`src/rtl/shared_mem_arbiter.sv`:
```
// rtl/shared_mem_arbiter.sv - round-robin arbiter/sequencer sharing one single-port memory between cores
//
// Purpose:
//   Serialises LOAD/STORE requests from NUM_CORES cores onto one single-port
//   data memory. A requester is picked round-robin in IDLE, granted for one
//   ACCESS cycle, waits MEM_LAT cycles for read data on loads, and gets a
//   one-cycle done pulse in RESP.
//
// Optional feature macro: SHARED_MEM_ARB_LOCK_EN
//   Adds the lock input. A core whose lock bit is high in its RESP cycle keeps
//   priority for the next arbitration (atomic read-modify-write support).
//
// Ports:
//   clk        system clock, rising edge
//   rst        synchronous active-low reset
//   req        per-core request, held until gnt
//   we         per-core 1=STORE 0=LOAD
//   addr       per-core address, core i at [i*ADDR_W +: ADDR_W]
//   wdata      per-core store data, core i at [i*DATA_W +: DATA_W]
//   lock       per-core lock (only with SHARED_MEM_ARB_LOCK_EN)
//   gnt        one-cycle grant pulse (ACCESS cycle)
//   done       one-cycle completion pulse (RESP cycle)
//   rdata      per-core registered load result
//   busy       high whenever not IDLE
//   mem_en     memory strobe, ACCESS only
//   mem_we     memory write enable
//   mem_addr   memory address
//   mem_wdata  memory write data
//   mem_rdata  memory read data, valid MEM_LAT cycles after mem_en

module shared_mem_arbiter #(
    parameter int NUM_CORES = 3,
    parameter int ADDR_W    = 12,
    parameter int DATA_W    = 8,
    parameter int MEM_LAT   = 1
) (
    input  logic                        clk,
    input  logic                        rst,
    input  logic [NUM_CORES-1:0]        req,
    input  logic [NUM_CORES-1:0]        we,
    input  logic [NUM_CORES*ADDR_W-1:0] addr,
    input  logic [NUM_CORES*DATA_W-1:0] wdata,
`ifdef SHARED_MEM_ARB_LOCK_EN
    input  logic [NUM_CORES-1:0]        lock,
`endif
    output logic [NUM_CORES-1:0]        gnt,
    output logic [NUM_CORES-1:0]        done,
    output logic [NUM_CORES*DATA_W-1:0] rdata,
    output logic                        busy,
    output logic                        mem_en,
    output logic                        mem_we,
    output logic [ADDR_W-1:0]           mem_addr,
    output logic [DATA_W-1:0]           mem_wdata,
    input  logic [DATA_W-1:0]           mem_rdata
);

    localparam int PTR_W = (NUM_CORES > 1) ? $clog2(NUM_CORES) : 1;
    localparam int CNT_W = (MEM_LAT > 1) ? $clog2(MEM_LAT) : 1;

    typedef enum logic [1:0] {
        S_IDLE   = 2'd0,
        S_ACCESS = 2'd1,
        S_WAIT   = 2'd2,
        S_RESP   = 2'd3
    } state_t;

    state_t                      state_q, state_d;
    logic [PTR_W-1:0]            rr_ptr_q, rr_ptr_d;
    logic [PTR_W-1:0]            sel_q, sel_d;
    logic                        we_q, we_d;
    logic [ADDR_W-1:0]           addr_q, addr_d;
    logic [DATA_W-1:0]           wdata_q, wdata_d;
    logic [CNT_W-1:0]            cnt_q, cnt_d;
    logic [NUM_CORES*DATA_W-1:0] rdata_q, rdata_d;

    logic [PTR_W-1:0]            pick;
    logic                        pick_vld;
    int                          scan_idx;
    logic [PTR_W-1:0]            sel_inc;

    // Round-robin pick: first set req scanning upward from rr_ptr with wrap.
    always_comb begin
        pick     = '0;
        pick_vld = 1'b0;
        scan_idx = 0;
        for (int k = 0; k < NUM_CORES; k++) begin
            scan_idx = (int'(rr_ptr_q) + k) % NUM_CORES;
            if (!pick_vld && req[PTR_W'(scan_idx)]) begin
                pick     = PTR_W'(scan_idx);
                pick_vld = 1'b1;
            end
        end
    end

    assign sel_inc = (sel_q == PTR_W'(NUM_CORES - 1)) ? '0 : sel_q + 1'b1;

    always_comb begin
        state_d   = state_q;
        rr_ptr_d  = rr_ptr_q;
        sel_d     = sel_q;
        we_d      = we_q;
        addr_d    = addr_q;
        wdata_d   = wdata_q;
        cnt_d     = cnt_q;
        rdata_d   = rdata_q;
        gnt       = '0;
        done      = '0;
        mem_en    = 1'b0;
        mem_we    = 1'b0;
        mem_addr  = '0;
        mem_wdata = '0;
        busy      = (state_q != S_IDLE);

        case (state_q)
            S_IDLE: begin
                // The access is committed here; later input changes are ignored.
                if (pick_vld) begin
                    sel_d   = pick;
                    we_d    = we[pick];
                    addr_d  = addr[int'(pick)*ADDR_W +: ADDR_W];
                    wdata_d = wdata[int'(pick)*DATA_W +: DATA_W];
                    state_d = S_ACCESS;
                end
            end
            S_ACCESS: begin
                gnt[sel_q] = 1'b1;
                mem_en     = 1'b1;
                mem_we     = we_q;
                mem_addr   = addr_q;
                mem_wdata  = wdata_q;
                rr_ptr_d   = sel_inc;
                cnt_d      = '0;
                state_d    = we_q ? S_RESP : S_WAIT;
            end
            S_WAIT: begin
                if (cnt_q == CNT_W'(MEM_LAT - 1)) begin
                    rdata_d[int'(sel_q)*DATA_W +: DATA_W] = mem_rdata;
                    state_d = S_RESP;
                end else begin
                    cnt_d = cnt_q + 1'b1;
                end
            end
            S_RESP: begin
                done[sel_q] = 1'b1;
`ifdef SHARED_MEM_ARB_LOCK_EN
                // Pull the pointer back so a locked core wins the next IDLE scan.
                if (lock[sel_q]) begin
                    rr_ptr_d = sel_q;
                end
`endif
                state_d = S_IDLE;
            end
            default: state_d = S_IDLE;
        endcase
    end

    assign rdata = rdata_q;

    always_ff @(posedge clk) begin
        if (!rst) begin
            state_q  <= S_IDLE;
            rr_ptr_q <= '0;
            sel_q    <= '0;
            we_q     <= 1'b0;
            addr_q   <= '0;
            wdata_q  <= '0;
            cnt_q    <= '0;
            rdata_q  <= '0;
        end else begin
            state_q  <= state_d;
            rr_ptr_q <= rr_ptr_d;
            sel_q    <= sel_d;
            we_q     <= we_d;
            addr_q   <= addr_d;
            wdata_q  <= wdata_d;
            cnt_q    <= cnt_d;
            rdata_q  <= rdata_d;
        end
    end

endmodule

```
`config.mk`:
```
export PLATFORM = asap7
export DESIGN_NAME = shared_mem_arbiter
export DESIGN_NICKNAME = d
export VERILOG_FILES = /design/src/rtl/shared_mem_arbiter.sv
export SDC_FILE = /design/constraint.sdc
export NUM_CORES = 1
export LEC_CHECK = 0
export BUFFER_PORTS_ARGS = -buffer_cell BUFx2_ASAP7_75t_R
export CORE_MARGIN = 1
export CORE_UTILIZATION = 51
export CORNER = WC
export DETAILED_ROUTE_END_ITERATION = 10
export PLACE_DENSITY = 0.82
export SYNTH_ARGS = -nofsm -noshare
export SYNTH_HDL_FRONTEND = slang
export SYNTH_SLANG_ARGS = --single-unit
export TNS_END_PERCENT = 10
```
`constraint.sdc`:
```
# times in ps, capacitances in fF
create_clock -name clk -period 430 [get_ports clk]
set_input_delay 64.5 -clock clk [delete_from_list [all_inputs] [get_ports clk]]
set_output_delay 64.5 -clock clk [all_outputs]
set_load 3 [all_outputs]
```
# [Yosys cells after proc, flatten, opt, wreduce, memory -nomap -nowiden]
# Index checks and enable logic that the tools add are counted.
[totals] ff_bits=52 output_inout_bits=53
[classes] addsub=5 multipliers=1 div=3 order_cmp=6 n_eq_ne=6 n_shift=4 muxes=33 bitwise_logic=1 reduce_logical=11
[ops] op="$mod 32x3->32 const B" n=2
[ops] op="$shiftx 36x7->12" n=1
[ops] op="$neg 5->33" n=1
[ops] op="$shift 8x33->24 const A" n=1
[ops] op="$shiftx 8x33->24" n=1
[ops] op="$mod 3x3->32 const B" n=1
[ops] op="$bwmux 24" n=1
[ops] op="$shiftx 24x6->8" n=1
[ops] op="$mux 1" n=15
[ops] op="$lt 2x4->1 const B" n=3
[ops] op="$mux 12" n=1
[ops] op="$mux 2" n=6
[ops] op="$bmux 1 s2" n=4
[ops] op="$mux 8" n=1
[ops] op="$pmux 2 s4" n=1
[ops] op="$eq 2x2->1 const B" n=3
[ops] op="$lt 2x3->1 const B" n=2
[ops] op="$mux 3" n=2
[ops] op="$reduce_and 2->1" n=3
[ops] op="$mul 2x2->4 const B" n=1
[ops] op="$ne 2x2->1 const B" n=2
[ops] op="$reduce_bool 2->1" n=2
[ops] op="$add 2x1->3 const B" n=1
[ops] op="$add 2x2->3 const B" n=1
[ops] op="10 further kinds" n=13

# [Depth between registers and ports, before layout]
# Gate-level depths: netlist (run 1).
[logic_depth] word_depth=13 mapped_depth=8

# [Least setup slack after synthesis (run 1)]
# No wires, ideal clock.
[synth_path] path_kind="flip-flop to flip-flop" start="register sel_q[1]" end="register rdata_q[14], in the netlist rdata[14]" setup_ps=27.3 arrival_time_ps=341.3 t_required_ps=402.7 setup_slack_ps=61.4 stages_incl_launch_ff=8 path_cell_list="DFFHQNx1 -> INVx1 -> OR4x1 -> BUFx6f -> BUFx6f -> NAND2x1 -> OA211x2 -> BUFx3"
[synth_between] elab_chain_len=3 elab_cells_between_ends=4 classes_between="add/sub (1); shift (2); mux (1)"
[synth_lines] element="start: declaration" line="69" source="logic [PTR_W-1:0] sel_q, sel_d;"
[synth_lines] element="start signal: assignment" line="172" source="sel_q <= sel_d;"
[synth_lines] element="$neg 5->33 *" line="137" source="rdata_d[int'(sel_q)*DATA_W +: DATA_W] = mem_rdata;"
[synth_lines] element="$shiftx 8x33->24 / $shift 8x33->24 (equally long branches)" line="137"
[synth_lines] element="$bwmux 24 *" line="137"
[synth_lines] element="end signal: assignment" line="177" source="rdata_q <= rdata_d;"
[synth_lines] element="end: declaration" line="74" source="logic [NUM_CORES*DATA_W-1:0] rdata_q, rdata_d;"
# Mark *: on every way between the ends. The rest lies on a longest branch, timed or not.
# A chain may end at the register's enable or synchronous reset.

# [Worst setup path after layout (run 1)]
[layout_path] start="register state_q[1]" end="output mem_we"
[layout_between] elab_chain_len=2
[layout_lines] element="start: declaration" line="67" source="state_t state_q, state_d;"
[layout_lines] element="start signal: assignment" line="170" source="state_q <= state_d;"
[layout_lines] element="$eq 2x1->1" line="114" source="case (state_q)"
[layout_lines] element="$mux 1" line="114"
[layout_lines] element="end: declaration" line="51" source="output logic mem_we,"
# Every way passes these cells.

==> results of run 1 <==
## per-stage QoR
stage               instance area [µm²]  instances  setup TNS, ps
floorplan                          43.7        376              0
global placement                   51.0        525              0
detailed placement                 51.0        525              0
CTS                                52.7        538              0
global route                       53.1        542          -8.05
finish                             53.1        542              0
## worst max-delay path, cell delays in order, from the launching register on
cell,delay (ps)
DFFHQNx2,115
BUFx2,63
AND3x1,49
BUFx2,39
## state kept, by name, summed over array words and instances (netlist names)
name	cells
state_q	2
wdata_q	8
sel_q	2
rr_ptr_q	2
rdata	24
we_q	1
addr_q	12
## metal layers
metal | GRT usage (%) | vias up | part of all wire [%]
M1 | - | 1479 | -
M3 | 19.1 | 296 | 47
M2 | 20.6 | 1916 | 33
M4 | 5.42 | 62 | 15
M7 | 0 | - | 0
M5 | 3.25 | 0 | 4.8
M6 | 0 | 0 | 0
## Yosys cell counts
cell / count / area share (%)
AO32x1: 42 / 11
AND3x2: 1 / 0.23
INVx2: 1 / 0.13
NAND3x1: 1 / 0.37
AO21x1: 14 / 2.8
OR3x1: 1 / 0.20
DFFHQNx1: 51 / 34
OAI22x1: 1 / 0.33
INVx1: 50 / 5.0
BUFx6f: 9 / 3.0
OR4x1: 3 / 0.70
INVx3: 2 / 0.33
AND2x2: 25 / 5.0
AND3x1: 49 / 9.8
AO221x2: 1 / 0.37
BUFx5: 1 / 0.27
BUFx3: 26 / 5.2
NAND2x1: 30 / 6.0
AO21x2: 10 / 2.3
OA21x2: 5 / 1.2
OA211x2: 25 / 6.7
BUFx2: 25 / 4.2
NOR2x1: 3 / 0.60
## logic make-up (layout without fill, tap and decap cells)
logic type      Yosys count  in the layout  synth area share [%]
simple gates            113            113                  22.9
compound gates           98             98                  24.9
flops                    51             51                  34.0
buf+inv                 114            214                  18.1
## report_power, final
part / internal [W] / switching, W / total, W
Sequential: 0.000125 / 0.00000410 / 0.000129
Combinational: 0.0000410 / 0.0000420 / 0.0000835
Clock: 0.0000314 / 0.0000401 / 0.0000715
## cell type report
class / instances / area (µm²)
clock buffer: 6 / 0.802
clock inverter: 2 / 0.467
fill: 466 / 28.6
inverter: 53 / 2.39
multi-input combinational: 211 / 21.0
sequential: 51 / 14.9
tap: 66 / 1.92
timing repair buffer: 153 / 11.7
## worst paths after layout
path | end | slack [ps]
worst min register to register | state_q[0] | 122
worst max-delay path | mem_we | 9
worst max register to register | wdata_q[1] | 12
worst min-delay path | rdata[20] | 12
## timing repair
action	4_1_cts	5_1_grt
hold buffers	0	0
endpoints found under the setup margin	24	22
setup buffers	5	4
gates resized for setup	2	8
pin swaps	0	0
==> metrics, run 1 <==
status=finished clean; ratio of cells with drive above 1 in the final layout=between 40% and 50%; M3 wire len=~480 µm; Starting Density=between 50% and 60%; vias per std cell=just under 7; Clock Latency Late Sink=90 ps; Sink Count=51; Worst Slack Setup Final=around 9.3 ps; post-layout net count=roughly 550; Post-Synthesis Net Count=around 450; hold_ws=~12 ps; WS Path Type=reg2out; min-delay worst type=in2reg; WP data arrival=356 ps; Syn Area/Cell=between 0.1 and 0.15 µm²; drt drc=0; core area=~82 µm²; worst hold path cell count=2; RSZ-0062 raised after global routing=yes; Max Freq=~2.4 GHz; fin crit period=between 400 and 500 ps; Worst setup SP type=flop; clock-pin slew on the worst setup and hold paths=82 ps; Final Hold Fails=0; IO Port Bufs=around 130; full die area=~130 µm²; area delta synth->final=21.7%; worst vdd ir=~0.0024 V; GRT Util Overall=9.85%; most frequent cells in the layout=BUFx2, INVx1, DFFHQNx1; number of buffers on the longest clock path=2; Worst Skew=10.1 ps; Die X=around 11 µm; CTS Buf Count=5; PD cells=between 5000 and 6000 nW/µm²; Post-Syn Area=between 40 and 50 µm²; via count=around 3.8k; n_diodes=0; Post-Syn Instances=376; YS warnings=1; Core Rows=33; WL final=around 1000 µm; r2r worst-path depth=7; final setup violation count=0; Pwr Total=0.000284 W; routed wl M4=roughly 150 µm; total grt overflow=0; HPWL Detailed=~780 µm; commonest non-fill, non-tap cell in the layout=BUFx2; antenna-violating nets left=0; Leakage=just over 700 nW; synthesized flop and latch total=between 50 and 60; Hold Path Origin=mem_rdata[4]; H-tree levels=2; Critical R2R Launch=state_q[1]; TritonRoute pass-1 iters=4; final core occ=about 65%; vias in the first global route=around 3.5k; Seq/Total Area, Yosys=approximately 34%; WL/cell=between 1.5 and 2 µm; Worst Tran Pin Value=190 ps; DR iter-0 viols=99; gpl congestion=~0.56; start point of the critical path=state_q[1]; Setup Slack @ Placement=approximately 53 ps; max-cap violations=0; Crit Path Max Fanout=12; wire length of the first global-routing pass=approximately 1600 µm; routed length on M2=roughly 340 µm; die height=~11 µm; Slew Limit Headroom=between 40% and 50%; io pins=between 100 and 150; largest net degree at the start of global routing=30; Req. time, crit path=around 370 ps; Root Buffer Master=BUFx2; Netlist cell types=23; kind of end point of the critical path=output pin; Period Utilization, post-route=a little over nine tenths; fin. max-slew vios=0; CTS tree=done
Power figures use the tool's default switching activity.
==> run 2: changes to the inputs <==
--- a/config.mk
+++ b/config.mk
@@ -7,10 +7,10 @@
 export LEC_CHECK = 0
 export BUFFER_PORTS_ARGS = -buffer_cell BUFx2_ASAP7_75t_R
 export CORE_MARGIN = 1
-export CORE_UTILIZATION = 51
+export CORE_UTILIZATION = 55
 export CORNER = WC
 export DETAILED_ROUTE_END_ITERATION = 10
-export PLACE_DENSITY = 0.82
+export PLACE_DENSITY = 0.86
 export SYNTH_ARGS = -nofsm -noshare
 export SYNTH_HDL_FRONTEND = slang
 export SYNTH_SLANG_ARGS = --single-unit
==> constraint.sdc (replaced) <==
# times in ps, capacitances in fF
create_clock -name clk -period 525 [get_ports clk]
set_input_delay 78.75 -clock clk [delete_from_list [all_inputs] [get_ports clk]]
set_output_delay 78.75 -clock clk [all_outputs]
set_load 3 [all_outputs]
==> metrics, run 2 (synthesis results as in run 1) <==
status=finished clean (unchanged); kind of end point of the critical path=output pin (unchanged); min-delay worst type=in2reg (unchanged); Req. time, crit path=446 ps (was 366 ps); wire length of the first global-routing pass=1540 µm (was 1620 µm); # fillers=438 (was 466); Period Utilization, post-route=a little over nine tenths; DR iter-0 viols=108 (was 99); number of buffers and inverters on the critical path=2 (unchanged); fin. max-slew vios=0 (unchanged); WP data arrival=432 ps (was 356 ps); CP Cell Sequence=BUFx2 > AND3x1 > BUFx2 (unchanged); total grt overflow=0 (unchanged); PD cells=4410 nW/µm² (was 5350 nW/µm²); Setup Slack @ Placement=87.8 ps (was 53.0 ps); WS Path Type=reg2out (unchanged); register area=14.9 µm² (unchanged); number of buffers on the longest clock path=2 (unchanged); Leakage=679 nW (was 720 nW); drt drc=0 (unchanged); area of the multi-input gates=20.9 µm² (was 21.0 µm²); TritonRoute pass-1 iters=4 (unchanged); largest net degree at the start of global routing=29 (was 30); Die X=10.9 µm (was 11.3 µm); CTS Buf Count=5 (unchanged); fin crit period=roughly 510 ps; core area=76.5 µm² (was 81.8 µm²); R2R Path End=addr_q[9] (was wdata_q[1]); Root Buffer Master=BUFx2 (unchanged); Sink Count=51 (unchanged); Crit Path Max Fanout=22 (was 12); HPWL Detailed=734 µm (was 776 µm); CTS tree=done (unchanged); io pins=129 (unchanged); Worst Skew=9.45 ps (was 10.1 ps); Clock Latency Late Sink=87 ps (was 90 ps); commonest non-fill, non-tap cell in the layout=BUFx2 (unchanged); crit path max-delay cell type=DFFHQNx1 (was DFFHQNx2); vias in the first global route=3509 (was 3523); CTS Hold Bufs=0 (unchanged); Core Rows=32 (was 33); clock-pin slew on the worst setup and hold paths=79 ps (was 82 ps); Starting Density=57.1% (was 53.4%); most frequent cells in the layout=BUFx2, INVx1, DFFHQNx1 (unchanged); Worst Slack Setup Final=14.3 ps (was 9.30 ps); ratio of cells with drive above 1 in the final layout=47.1% (was 49.2%); Hold Path Sink=rdata[12] (was rdata[20]); Final Instance Count excl. Fillers=525 (was 542); final core occ=66.9% (was 65.0%); vias per std cell=7.04 (was 6.92); placed insts=514 (was 525); Reg2Reg Setup Slack=77 ps (was 12 ps); Critical R2R Launch=rr_ptr_q[0] (was state_q[1]); worst stage delay on the critical path=145 ps (was 115 ps); Hold Path Origin=mem_rdata[4] (unchanged); area delta synth->final=17.2% (was 21.7%); antenna-violating nets left=0 (unchanged); Slew Limit Headroom=32.0% (was 40.6%); die height=10.9 µm (was 11.3 µm); gpl congestion=0.564 (was 0.561); final setup violation count=0 (unchanged); IO Port Bufs=128 (unchanged); full die area=119 µm² (was 127 µm²); WL/cell=1.85 µm (was 1.89 µm); Worst setup SP type=flop (unchanged); Max Freq=1.96 GHz; WL final=971 µm (was 1020 µm); top cell family by delay on the critical path=flip-flops (unchanged); worst hold path cell count=2 (unchanged); max-cap violations=0 (unchanged); Worst Tran Pin Value=218 ps (was 190 ps); most frequent CP cell=BUFx2 (unchanged); post-layout net count=536 (was 551); via count=3694 (was 3753); worst vdd ir=0.00171 V (was 0.00243 V); Final Hold Fails=0 (unchanged); GRT Util Overall=9.72% (was 9.85%); max FFs per register=24 (unchanged); n_diodes=0 (unchanged); H-tree levels=2 (unchanged); r2r worst-path depth=5 (was 7)
-- run 2: changes by cell type in the layout (fill, tap and decap cells not counted), moves of 2 or more --
cell    before  now
INVx5        0    2
BUFx3        8    1
BUFx2      144  141
BUFx6f       6    1
-- run 2: layout make-up --
class / instances / share of cell area [%]
well taps: 64 / 3.65
clock buffers: 6 / 1.57
inverters: 53 / 4.67
multi-input cells: 211 / 40.8
clock inverters: 2 / 0.399
repair buffers: 138 / 19.8
flip-flops and latches: 51 / 29.1
-- run 2: worst max path at each step --
stage / startpoint / cells after the start / to / slack [ps]
finish: state_q[1] / 3 / mem_we / 14
global route: state_q[1] / 3 / mem_we / -2
CTS: state_q[0] / 4 / mem_we / 4
detailed placement: req[1] / 6 / addr_q[6] / 88
global placement: req[1] / 6 / addr_q[4] / 93
floorplan: sel_q[1] / 7 / rdata[14] / 156
-- run 2: metrics by stage --
step	total power [W]	TNS, ps	cell area [µm²]	hold slack (ps)
floorplan	0.000162	0	43.7	117
global placement	0.000172	0	50.0	123
detailed placement	0.000173	0	50.0	124
CTS	0.000225	0	51.0	26.0
global route	0.000232	-2.42	51.2	19.4
finish	0.000226	0	51.2	27.7
-- run 2: repair_timing --
action | 4_1_cts | 5_1_grt
resized for setup | 1 | 0
setup endpoints to repair | 1 | 17
pin swaps | 0 | 0
setup buffers | 0 | 3
-- run 2: metal layers --
metal	track usage, %	part of all wire, %	routed length (µm)	vias up
M5	4.58	6.4	62	0
M7	0	0	0	-
M2	19.2	33	323	1868
M1	-	-	-	1449
M6	0	0	0	0
M4	4.78	13	131	69
M3	19.0	47	454	308
-- run 2: report_power, final --
| part | switching (W) | internal (W) |
|---|---|---|
| registers | 0.00000419 | 0.000102 |
| logic | 0.0000322 | 0.0000307 |
| clock network | 0.0000307 | 0.0000250 |
| total | 0.0000670 | 0.000158 |
